--- config.mk ---
export PLATFORM = asap7
export DESIGN_NAME = surf_cin_tx
export DESIGN_NICKNAME = d
export VERILOG_FILES = /design/src/rtl/surf_cin_tx.sv
export SDC_FILE = /design/constraint.sdc
export NUM_CORES = 1
export LEC_CHECK = 0
export ABC_AREA = 1
export BUFFER_PORTS_ARGS = -buffer_cell BUFx2_ASAP7_75t_R
export CORE_AREA = 1.2 1.2 8.5 8.7
export CORNER = BC
export CTS_BUF_LIST = BUFx8_ASAP7_75t_R
export DETAILED_ROUTE_END_ITERATION = 8
export DIE_AREA = 0 0 9.7 9.9
export MAX_ROUTING_LAYER = M5
export PLACE_DENSITY = 0.85
export SYNTH_ARGS = -nofsm -noshare
export SYNTH_HDL_FRONTEND = slang
export SYNTH_SLANG_ARGS = --single-unit
--- constraint.sdc ---
# times in ps, capacitances in fF
create_clock -name sysclk_i -period 190 [get_ports sysclk_i]
set_input_delay 28.5 -clock sysclk_i [delete_from_list [all_inputs] [get_ports sysclk_i]]
set_output_delay 28.5 -clock sysclk_i [all_outputs]
set_load 1 [all_outputs]
--- src/rtl/surf_cin_tx.sv ---
// CIN transmitter: serializes 32-bit command words MSB nybble first onto a
// 4-bit bus, with word boundaries locked to the global sync and a training mode.
module surf_cin_tx #(
  parameter logic [31:0] TRAIN_PATTERN = 32'hA55A6996,
  parameter logic [31:0] IDLE_WORD     = 32'h00000000,
  parameter logic        CIN_INV       = 1'b0
) (
  input  logic        sysclk_i,
  input  logic        sysclk_rstn_i,
  input  logic        sync_i,
  input  logic        train_i,
  input  logic [31:0] cmd_tdata_i,
  input  logic        cmd_tvalid_i,
  output logic        cmd_tready_o,
  output logic [3:0]  cin_o,
  output logic        training_o,
  output logic        running_o,
  output logic        sync_err_o
);

  localparam logic [1:0] ST_WAIT_SYNC = 2'd0;
  localparam logic [1:0] ST_TRAIN     = 2'd1;
  localparam logic [1:0] ST_RUN       = 2'd2;
  localparam logic [3:0] INV4         = {4{CIN_INV}};

  logic [1:0]  state_r;
  logic [1:0]  next_state_s;
  logic [2:0]  nyb_cnt_r;
  logic [31:0] shift_r;
  logic [31:0] word_s;
  logic [3:0]  cin_r;
  logic        sync_err_r;
  logic        load_s;
  logic        misalign_s;

  // Load point, next state and the word selected for loading.
  always_comb begin
    load_s       = 1'b0;
    misalign_s   = 1'b0;
    next_state_s = state_r;
    word_s       = IDLE_WORD;
    case (state_r)
      ST_WAIT_SYNC: load_s = sync_i;
      ST_TRAIN, ST_RUN: begin
        load_s     = sync_i | (nyb_cnt_r == 3'd7);
        misalign_s = sync_i & (nyb_cnt_r != 3'd7);
      end
      default: load_s = sync_i;
    endcase
    if (load_s) begin
      next_state_s = train_i ? ST_TRAIN : ST_RUN;
    end else if (state_r == 2'd3) begin
      // Unreachable encoding falls back to waiting for sync.
      next_state_s = ST_WAIT_SYNC;
    end else begin
      next_state_s = state_r;
    end
    if (next_state_s == ST_TRAIN) begin
      word_s = TRAIN_PATTERN;
    end else if (cmd_tvalid_i) begin
      word_s = cmd_tdata_i;
    end else begin
      word_s = IDLE_WORD;
    end
  end

  assign cmd_tready_o = load_s & ~train_i;

  // State, nybble counter, shifter and output register.
  always_ff @(posedge sysclk_i) begin
    if (!sysclk_rstn_i) begin
      state_r    <= ST_WAIT_SYNC;
      nyb_cnt_r  <= 3'd0;
      shift_r    <= 32'h0000_0000;
      cin_r      <= INV4;
      sync_err_r <= 1'b0;
    end else begin
      state_r   <= next_state_s;
      nyb_cnt_r <= sync_i ? 3'd0 : nyb_cnt_r + 3'd1;
      if (load_s) begin
        cin_r   <= word_s[31:28] ^ INV4;
        shift_r <= {word_s[27:0], 4'h0};
      end else if (state_r == ST_WAIT_SYNC) begin
        cin_r   <= INV4;
        shift_r <= 32'h0000_0000;
      end else begin
        cin_r   <= shift_r[31:28] ^ INV4;
        shift_r <= {shift_r[27:0], 4'h0};
      end
      if (misalign_s) begin
        sync_err_r <= 1'b1;
      end
    end
  end

  assign cin_o      = cin_r;
  assign sync_err_o = sync_err_r;
  assign training_o = (state_r == ST_TRAIN);
  assign running_o  = (state_r == ST_RUN);

endmodule

After elaboration in Yosys (flattened, before gate mapping) --
Index checks and enable logic that the tools add are counted.
Cells by class: mux-type cells 11, equal/unequal tests 6, reductions and logical operators 4, bitwise logic cells 5, add/subtract/negate cells 1
Operator list (number):
- $mux W32 | 4
- $mux W4 | 2
- $mux W2 | 3
- $reduce_or A2 Y1 | 3
- $eq A2 B1 Y1 const B | 2
- $eq A2 B2 Y1 const B | 2
- $add A3 B1 Y3 const B | 1
- $eq A3 B3 Y1 const B | 1
- $ne A3 B3 Y1 const B | 1
- $and A1 B1 Y1 | 2
- $logic_not A2 Y1 | 1
- $mux W1 | 2
- $not A1 Y1 | 2
- $or A1 B1 Y1 | 1
Storage, ports and cells: input bits 37, register bits 42, output and inout port bits 8, logic and storage cells 33

Longest topological paths before layout --
Gate-level depths: netlist of the first run.
depth in word-level cells 7, mapped depth 7, gate-level depth less buffers 6

Worst setup path after synthesis of the first run --
No wires, ideal clock.
path kind reg-to-reg, start register nyb_cnt_r[0], end register cin_r[0] (netlist: cin_o[0]), stages on the path, launching flop included 8, slack 7.8 ps, required time 178.4 ps, path buffers 1, period minus slack after synthesis 182.2 ps, setup time 11.6 ps, arrival time 170.6 ps, cell sequence DFFHQNx1 NOR2x2 NAND2x1 OAI21x1 NOR2x2 BUFx6f NAND2x1 AOI21x1
Between the ends: longest elaborated chain between the ends 7
Ends and longest elaborated chain:
- start: declaration | RTL line 28 | logic [2:0] nyb_cnt_r;
- start signal: assignment | RTL line 79 | nyb_cnt_r <= sync_i ? 3'd0 : nyb_cnt_r + 3'd1;
- $eq A3 B3 Y1 * | RTL line 45 | load_s = sync_i | (nyb_cnt_r == 3'd7);
- $or A1 B1 Y1 * | RTL line 45
- $mux W1 * | RTL line 42 | case (state_r)
- $mux W2 | RTL line 50 | if (load_s) begin
- $eq A2 B1 Y1 | RTL line 58 | if (next_state_s == ST_TRAIN) begin
- $mux W32 | RTL line 58
- $mux W4 * | RTL line 80 | if (load_s) begin
- end signal: assignment | RTL line 81 | cin_r <= word_s[31:28] ^ INV4;
- end signal: assignment | RTL line 87 | cin_r <= shift_r[31:28] ^ INV4;
- end: declaration | RTL line 31 | logic [3:0] cin_r;
Mark *: on every way between the ends. The rest lies on a longest branch, timed or not. A chain may end at the register's enable or synchronous reset.

Worst setup path in the final report of the first run --
start register state_r[1], end output port cmd_tready_o
Between the ends: longest elaborated chain between the ends 4, elaborated cells between the ends (all ways) 5, classes of those cells eq/ne: 2; mux: 1; bitwise: 1; reduce/logical: 1
Ends and longest elaborated chain:
- start: declaration | RTL line 26 | logic [1:0] state_r;
- start signal: assignment | RTL line 78 | state_r <= next_state_s;
- $eq A2 B1 Y1 / $eq A2 B2 Y1 (equally long branches) | RTL line 42
- $reduce_or A2 Y1 * | RTL line 42
- $mux W1 * | RTL line 42
- $and A1 B1 Y1 * | RTL line 67 | assign cmd_tready_o = load_s & ~train_i;
- end: declaration | RTL line 14 | output logic cmd_tready_o,
Marked as above.

==> results, run 1 <==
- The run finished with clean final reports.
- The number of cells on the worst reg-to-reg path is 7.
- The fmax is about 5400 MHz.
- The total non-filler cell area in the finished layout is 34.3 um^2.
- The number of cells produced by synthesis is ~220.
- In this run the static leakage power is 20.0 nW.
- The relative contribution of the clock network to total power is 36.2%.
- At the worst endpoint, the required time is between 150 and 200 ps.
- The total of warnings raised by yosys is 1.
- Across the run, the number of max-cap violations was 0.
- The wire-length estimate of the detail-placed layout is about 350 um.
- In this run the tool buffered the top-level ports with 44 buffer cells.
- The final period utilization is a little over nine tenths.
- The launch point of the worst path is state_r[1]$_SDFF_PN0_.
- TritonCTS created 5 clock buffers.
- The synthesized design spends more area on one cell type than any other, namely DFFHQNx1.
- Each instance of the synthesized netlist takes up on average about 0.13 um^2.
- The number of global-route vias before repair came to 1901.
- The utilization of the core after routing is approximately two thirds.
- The share of post-route cells with drive strength above 1 is ~33%.
- The share of the synthesized area in the top cell type is 39.6%.
- The number of hold violations in the final report is 0.
- The number of antenna diodes in the final layout is 0.
- The multi-input logic area is roughly 15 um^2.
- The vias per cell is 5.56.
- The path class of the tightest hold or removal check is primary input to flip-flop.
- Detailed routing inserted a total of approximately 1.8k vias.
- The completed layout was analyzed and its total power is between 0.6 and 0.7 mW.
- The cell-internal power is 0.513 mW.
- The finished layout holds 330 standard cells, fillers aside.
- The sequential fraction of design power is 46.8%.
- The sequential fraction of the synthesis area is between 30% and 40%.
- The combined area of all synthesized cells is 28.0 um^2.
- The reg-to-reg critical path startpoint is nyb_cnt_r[1]$_SDFF_PP0_.
- The total instance count after detailed placement is between 300 and 400.
- After synthesis the netlist holds a flip-flop and latch count of 38.
- The area of the core is 52.8 um^2.
- The initialized floorplan defines 27 standard-cell rows.
- Global routing used 8.33% of the available tracks.
- The number of iterations in the first detailed-routing pass is 3.
- The total number of clock tree sinks is 38.
- The die outline area is just under 100 um^2.
- The number of primary I/O pins is 45.
- The max-slew violation total from the final report was 0.
- The clock-pin slew of the registers on the worst-case setup and hold paths is 12 ps.
- After detailed routing, the average wire length per cell comes to 1.41 um.
- The first global-routing pass estimated 803 um of wire.
- Measured against its own limit, the worst slew margin works out to between 60% and 70%.
- STA classifies the critical path endpoint as an output port.
- After filler insertion, the fill cell instance count of the layout stands at 283.
- Setup repair after global routing left no endpoint under its margin.
- The leftover overflow at the end of global routing is 0.
- The clock passes through at most 2 buffers.
- The standard cell area after detailed placement is ~32 um^2.
- The setup slack of the worst register-to-register path is 10 ps.
- The final setup skew is around 1.6 ps.
- Along the worst path, the maximum fanout reaches 2.
- Setup violations remaining at the end of the flow were counted as 0.
- By area the synthesized netlist is led by DFFHQNx1 (40%), NAND2x1 (15%), AOI21x1 (12%).
- The maximum vdd drop is 0.00505 V.
- The net switching power figure is approximately 0.17 mW.
- Adding up every negative setup slack in the final design gives 0 ps.
- The floorplan die width is 9.70 um.
- The global placer's final weighted congestion is 0.602.
- The sequential standard cell area is 11.1 um^2.
- The terminus of the critical flop-to-flop path is shift_r[31]$_SDFF_PN0_.
- The number of nets in the layout is ~310.
- When the netlist entered floorplanning its net count stood at 260.
- The CTS H-tree depth is 2.
- The most common cell after layout, fill and taps aside is NAND2x1.
- The starting utilization of the core area is 53.0%.
- Combinational logic is responsible for 17.0% of the overall power.
- Net switching is 25.4% of the power.
- The critical path launch point type is a flip-flop.
- The critical path class is flip-flop to output port.
- The routed design could run at a clock period as short as 185 ps.
- The clock latency at the later pin of the worst-skew pair is 36 ps.
- For the pin with the worst max-slew slack, the measured transition is 97.8 ps.
- Leaving out fill and tap cells, the most frequent cells in the layout are NAND2x1 (48), BUFx2 (44), DFFHQNx1 (35).
- The number of hold buffers added after CTS was 0.
- Power spread over the standard cell area amounts to 20100 nW/um^2.
- The largest net degree at the start of global routing is 30.
- For this run, design rule violations remaining after detail routing come to 0.
- The initial DRC count is 21.
- The number of antenna-violating nets in the routed design is 0.
- The die is just under 10 um tall.
- The cell at the root of the clock tree is BUFx8.
- The CTS tree is done.
- The critical path endpoint is cmd_tready_o.
- For the worst setup path, the data arrival time is 157 ps.
- Counting distinct cell types in the post-synthesis netlist gives 17.
- The signed area change from the synthesized netlist to the final layout is 22.6%.
- The routed design has 464 um of wire.
## how the worst min path moves through the flow
stage	start	endpoint	slack, ps	cells after the start
floorplan	cmd_tdata_i[1]	shift_r[5]$_SDFF_PN0_	30	2
global placement	cmd_tdata_i[1]	shift_r[5]$_SDFF_PN0_	42	3
detailed placement	cmd_tdata_i[1]	shift_r[5]$_SDFF_PN0_	43	3
CTS	cmd_tdata_i[1]	shift_r[5]$_SDFF_PN0_	4	3
global route	cmd_tdata_i[2]	shift_r[6]$_SDFF_PN0_	5	3
finish	cmd_tdata_i[1]	shift_r[5]$_SDFF_PN0_	5	3
## sequential cells by signal (all words and copies together), names as in the netlist
signal      cells
shift_r        28
sync_err_o      1
nyb_cnt_r       3
state_r         2
cin_o           4
## per-layer routing
| metal | vias up | wire [um] | GRT usage (%) | share of wire, % |
|---|---|---|---|---|
| M1 | 786 | - | - | - |
| M2 | 942 | 185 | 13.6 | 40 |
| M3 | 84 | 220 | 12.4 | 47 |
| M4 | 24 | 35 | 2.26 | 7.5 |
| M5 | 0 | 22 | 3.10 | 4.7 |
| M6 | 0 | 0 | - | 0 |
| M7 | - | 0 | - | 0 |
## per-stage QoR
stage / hold slack [ps] / setup WS (ps)
2_1_floorplan: 29.9 / 7.77
3_3_place_gp: 42.2 / 14.2
3_5_place_dp: 43.0 / 11.0
4_1_cts: 4.25 / 4.81
5_1_grt: 4.62 / 0.0480
6_report: 4.82 / 4.56
## power by group through the flow
stage | clock (mW) | sequential [mW] | combinational [mW]
2_1_floorplan | 0 | 0.332 | 0.0823
3_3_place_gp | 0 | 0.332 | 0.110
3_5_place_dp | 0 | 0.332 | 0.111
4_1_cts | 0.251 | 0.322 | 0.117
5_1_grt | 0.260 | 0.323 | 0.123
6_report | 0.249 | 0.322 | 0.117
## cell families after synthesis
kind of cell	synth area share [%]
AO/OA/AOI/OAI	19.9
XOR/XNOR	1.20
buffers and inverters	8.13
flip-flops	39.6
AND/OR/NAND/NOR	31.1
## cells in the mapped netlist (all sizes together)
cell type	number
NAND2	48
DFFHQN	38
AOI21	29
INV	28
NOR2	19
AND2	18
OAI21	17
BUF	13
AND3	4
NOR3	3
NAND3	2
OA21	2
XNOR2	1
XOR2	1
## final cells by class
cell class	instances	share of cell area, %
timing repair buffer	58	13.4
tap	54	4.59
clock inverter	2	0.298
multi-input combinational	144	42.6
inverter	28	3.57
clock buffer	6	3.06
sequential	38	32.4
## worst max-delay path, stage by stage, from the launching register on
cell and delay, ps:
DFFHQNx2 43, XOR2x2 24, AOI21x1 12, NOR2x1 14
BUFx6f 15, BUFx2 13
## what timing repair did
item | 4_1_cts | 5_1_grt
resized for setup | 3 | 0
endpoints found under the setup margin | 1 | 0
setup buffers | 7 | 0
No activity file was read; power rests on OpenSTA's default activity.
==> run 2: changes to the inputs <==
--- a/config.mk
+++ b/config.mk
@@ -12,7 +12,6 @@
 export CTS_BUF_LIST = BUFx8_ASAP7_75t_R
 export DETAILED_ROUTE_END_ITERATION = 8
 export DIE_AREA = 0 0 9.7 9.9
-export MAX_ROUTING_LAYER = M5
 export PLACE_DENSITY = 0.85
 export SYNTH_ARGS = -nofsm -noshare
 export SYNTH_HDL_FRONTEND = slang
==> run 2 against run 1 <==
  * Design area fell by 0.17%
  * Register-to-register slack got worse by 2 ps
  * Clock power barely moved
  * Cell count is the same
  * Sequential share of layout area rose by 0.055 points
  * Total power is 0.12% higher
  * Largest cell class unchanged
  * Via count rose by 0.82%
  * Critical path depth up 2
  * Critical endpoint is now shift_r[25]$_SDFF_PN0_
==> results, run 2 (same netlist as run 1, synthesis figures left out) <==
- The worst register-to-register path begins at state_r[0]$_SDFF_PN0_.
- The number of cells on the worst reg-to-reg path is 7 (unchanged).
- The largest fanout of any net on the critical path is 14 (+12).
- The area of the core is 52.8 um^2 (unchanged).
- The clock latency at the later pin of the worst-skew pair is 36 ps (about the same).
- The register with the most flip-flops in the final layout is shift_r.
- The sequential standard cell area was 11.1 um^2 (unchanged).
- The fraction of power consumed by combinational cells is 16.9% (about the same).
- The number of I/O port buffers came to 44 (unchanged).
- The site row count is 27 (unchanged).
- The hold path startpoint is cmd_tdata_i[1].
- The max-capacitance violation count is 0 (unchanged).
- The wire length of the first global-routing pass is 821 um (+2.2%).
- The relative contribution of the clock network to total power came to 36.3% (about the same).
- The power density over cell area is 20100 nW/um^2 (+0.29%).
- The hold-critical path endpoint is shift_r[5]$_SDFF_PN0_.
- The multi-input logic area is 14.6 um^2 (unchanged).
- The leftover overflow at the end of global routing is 0 (unchanged).
- The number of primary I/O pins is 45 (unchanged).
- The total instance count after detailed placement is 315 (unchanged).
- The maximum root-to-sink buffer count was 2 (unchanged).
- The total design power was 0.689 mW (+0.12%).
- The sequential fraction of design power is 46.8% (about the same).
- The final period utilization is 96.1% (-1.5 points).
- The global placer's final weighted congestion is 0.532 (-12%).
- The clock period minus final worst setup slack is 183 ps (-2.92 ps).
- The number of hold violations in the final report is 0 (unchanged).
- The path class of the tightest hold or removal check is primary input to flip-flop.
- The max-slew violation total from the final report was 0 (unchanged).
- The share of post-route cells with drive strength above 1 is 33.0% (unchanged).
- The maximum vdd drop was 0.00474 V (-6.1%).
- The total number of clock tree sinks came to 38 (unchanged).
- The CTS H-tree depth is 2 (unchanged).
- Relative to the synthesized area, the layout overhead comes to 22.4%.
- The setup slack of the worst register-to-register path is 7 ps (-2 ps).
- The final standard cell count with taps included and fillers excluded is 330 (unchanged).
- The net switching power figure was 0.176 mW (+0.71%).
- The endpoint class of the critical path is a flip-flop.
- The number of global-route vias before repair is 1883 (-0.95%).
- The initial DRC count is 39 (+86%).
- The worst relative slew slack is 68.7% (-0.69 points).
- The die outline area came to 96.0 um^2 (unchanged).
- The total inserted antenna cells is 0 (unchanged).
- The half-perimeter wire length after placement is 353 um (+0.83%).
- The fmax came to 5480 MHz (+1.6%).
- The clock-pin slew of the registers on the worst-case setup and hold paths is 12 ps (about the same).
- The number of antenna-violating nets in the routed design was 0 (unchanged).
- The arrival time at the worst endpoint was 216 ps (+59 ps).
- The number of nets in the layout is 312 (unchanged).
- The endpoint identified for the worst register-to-register timing path is shift_r[25]$_SDFF_PN0_.
- The required time reported for the critical path endpoint is 224 ps (+62 ps).
- The minimum hold slack is 3.59 ps (-1.22 ps).
- The number of cells traversed by the worst hold path is 3 (unchanged).
- The switching share of total power came to 25.6% (+0.15 points).
- The number of iterations in the first detailed-routing pass is 3 (unchanged).
- TritonCTS built the clock tree.
- The measured slew at the worst slew-check pin is 100 ps (+2.22 ps).
- The average wire per standard cell is 1.44 um (+2.6%).
- The leakage power total is 19.9 nW (-0.10%).
- The remaining routing DRC violations is 0 (unchanged).
- The overall routed net length came to 476 um (+2.6%).
- The starting utilization of the core area is 53.0% (unchanged).
- The critical path launch point type is a flip-flop.
- The total number of vias was 1851 (+0.82%).
- The final setup skew is 1.54 ps (-0.0907 ps).
- The largest net degree at the start of global routing is 30 (unchanged).
- The library cell used most frequently in the layout, excluding fill and tap cells, is NAND2x1.
- In the layout the commonest cells are NAND2x1 (48), BUFx2 (44), DFFHQNx1 (35).
- The all-layer global routing usage came to 6.59% (-1.7 points).
- The TritonCTS buffer count is 5 (unchanged).
- The number of fill cells in the layout is 284 (+0.35%).
- The final number of setup-violating endpoints is 0 (unchanged).
- The vias per cell was 5.61 (+0.82%).
- The height of the chip was 9.90 um (unchanged).
- The flip-flop count of the largest register after layout was 28 (unchanged).
- The cell-internal power came to 0.513 mW (about the same).
- The cell sitting at the root of the clock tree is a BUFx8.
- The run finished with clean final reports.
- The floorplan die width is 9.70 um (unchanged).
- The critical path class is flip-flop to flip-flop.
## run 2: final cells by class
class / instances / area share, %
clock buffers: 6 / 3.07
clock inverters: 2 / 0.298
inverters: 28 / 3.58
multi-input cells: 144 / 42.7
flip-flops and latches: 38 / 32.5
well taps: 54 / 4.60
repair buffers: 58 / 13.3
## run 2: critical path: stages, from the launching register on
cell,delay [ps]
DFFHQNx1,40
BUFx3,16
BUFx3,14
XNOR2x1,16
OAI21x1,25
NOR2x2,35
NAND2x1,19
AOI21x1,9
## run 2: power groups by stage
| stage | Sequential (mW) | Clock [mW] | Combinational [mW] |
|---|---|---|---|
| detailed placement | 0.332 | 0 | 0.111 |
| floorplan | 0.332 | 0 | 0.0823 |
| CTS | 0.322 | 0.252 | 0.117 |
| global placement | 0.332 | 0 | 0.110 |
| global route | 0.322 | 0.261 | 0.123 |
| finish | 0.322 | 0.250 | 0.117 |
## run 2: stage by stage
step	setup WS, ps	utilization (%)	setup TNS (ps)	instance area, um^2
2_1_floorplan	7.77	-	0	28.0
3_3_place_gp	14.2	61.6	0	32.5
3_5_place_dp	11.6	61.6	0	32.5
4_1_cts	2.06	64.8	0	34.2
5_1_grt	-0.554	64.9	-0.554	34.2
6_report	7.48	64.9	0	34.2
## run 2: repair_timing
item	4_1_cts	5_1_grt
setup endpoints to repair	1	1
hold buffers	0	0
gates resized for setup	3	0
setup buffers	6	2
pin swaps	2	2
## run 2: worst max path at each step
stage | startpoint | to
after floorplan | nyb_cnt_r[0]$_SDFF_PP0_ | cin_o[0]$_SDFF_PN0_
after global placement | state_r[1]$_SDFF_PN0_ | cmd_tready_o
after detailed placement | state_r[1]$_SDFF_PN0_ | cmd_tready_o
after CTS | state_r[1]$_SDFF_PN0_ | cmd_tready_o
after global routing | state_r[0]$_SDFF_PN0_ | shift_r[25]$_SDFF_PN0_
final | state_r[0]$_SDFF_PN0_ | shift_r[25]$_SDFF_PN0_
## run 2: routing by layer
layer,track usage [%],wire length (um),vias to the layer above
M1,-,-,786
M2,14.0,186,947
M3,12.5,225,94
M4,2.71,42,24
M5,3.01,22,0
M6,0,0,0
M7,0,0,-
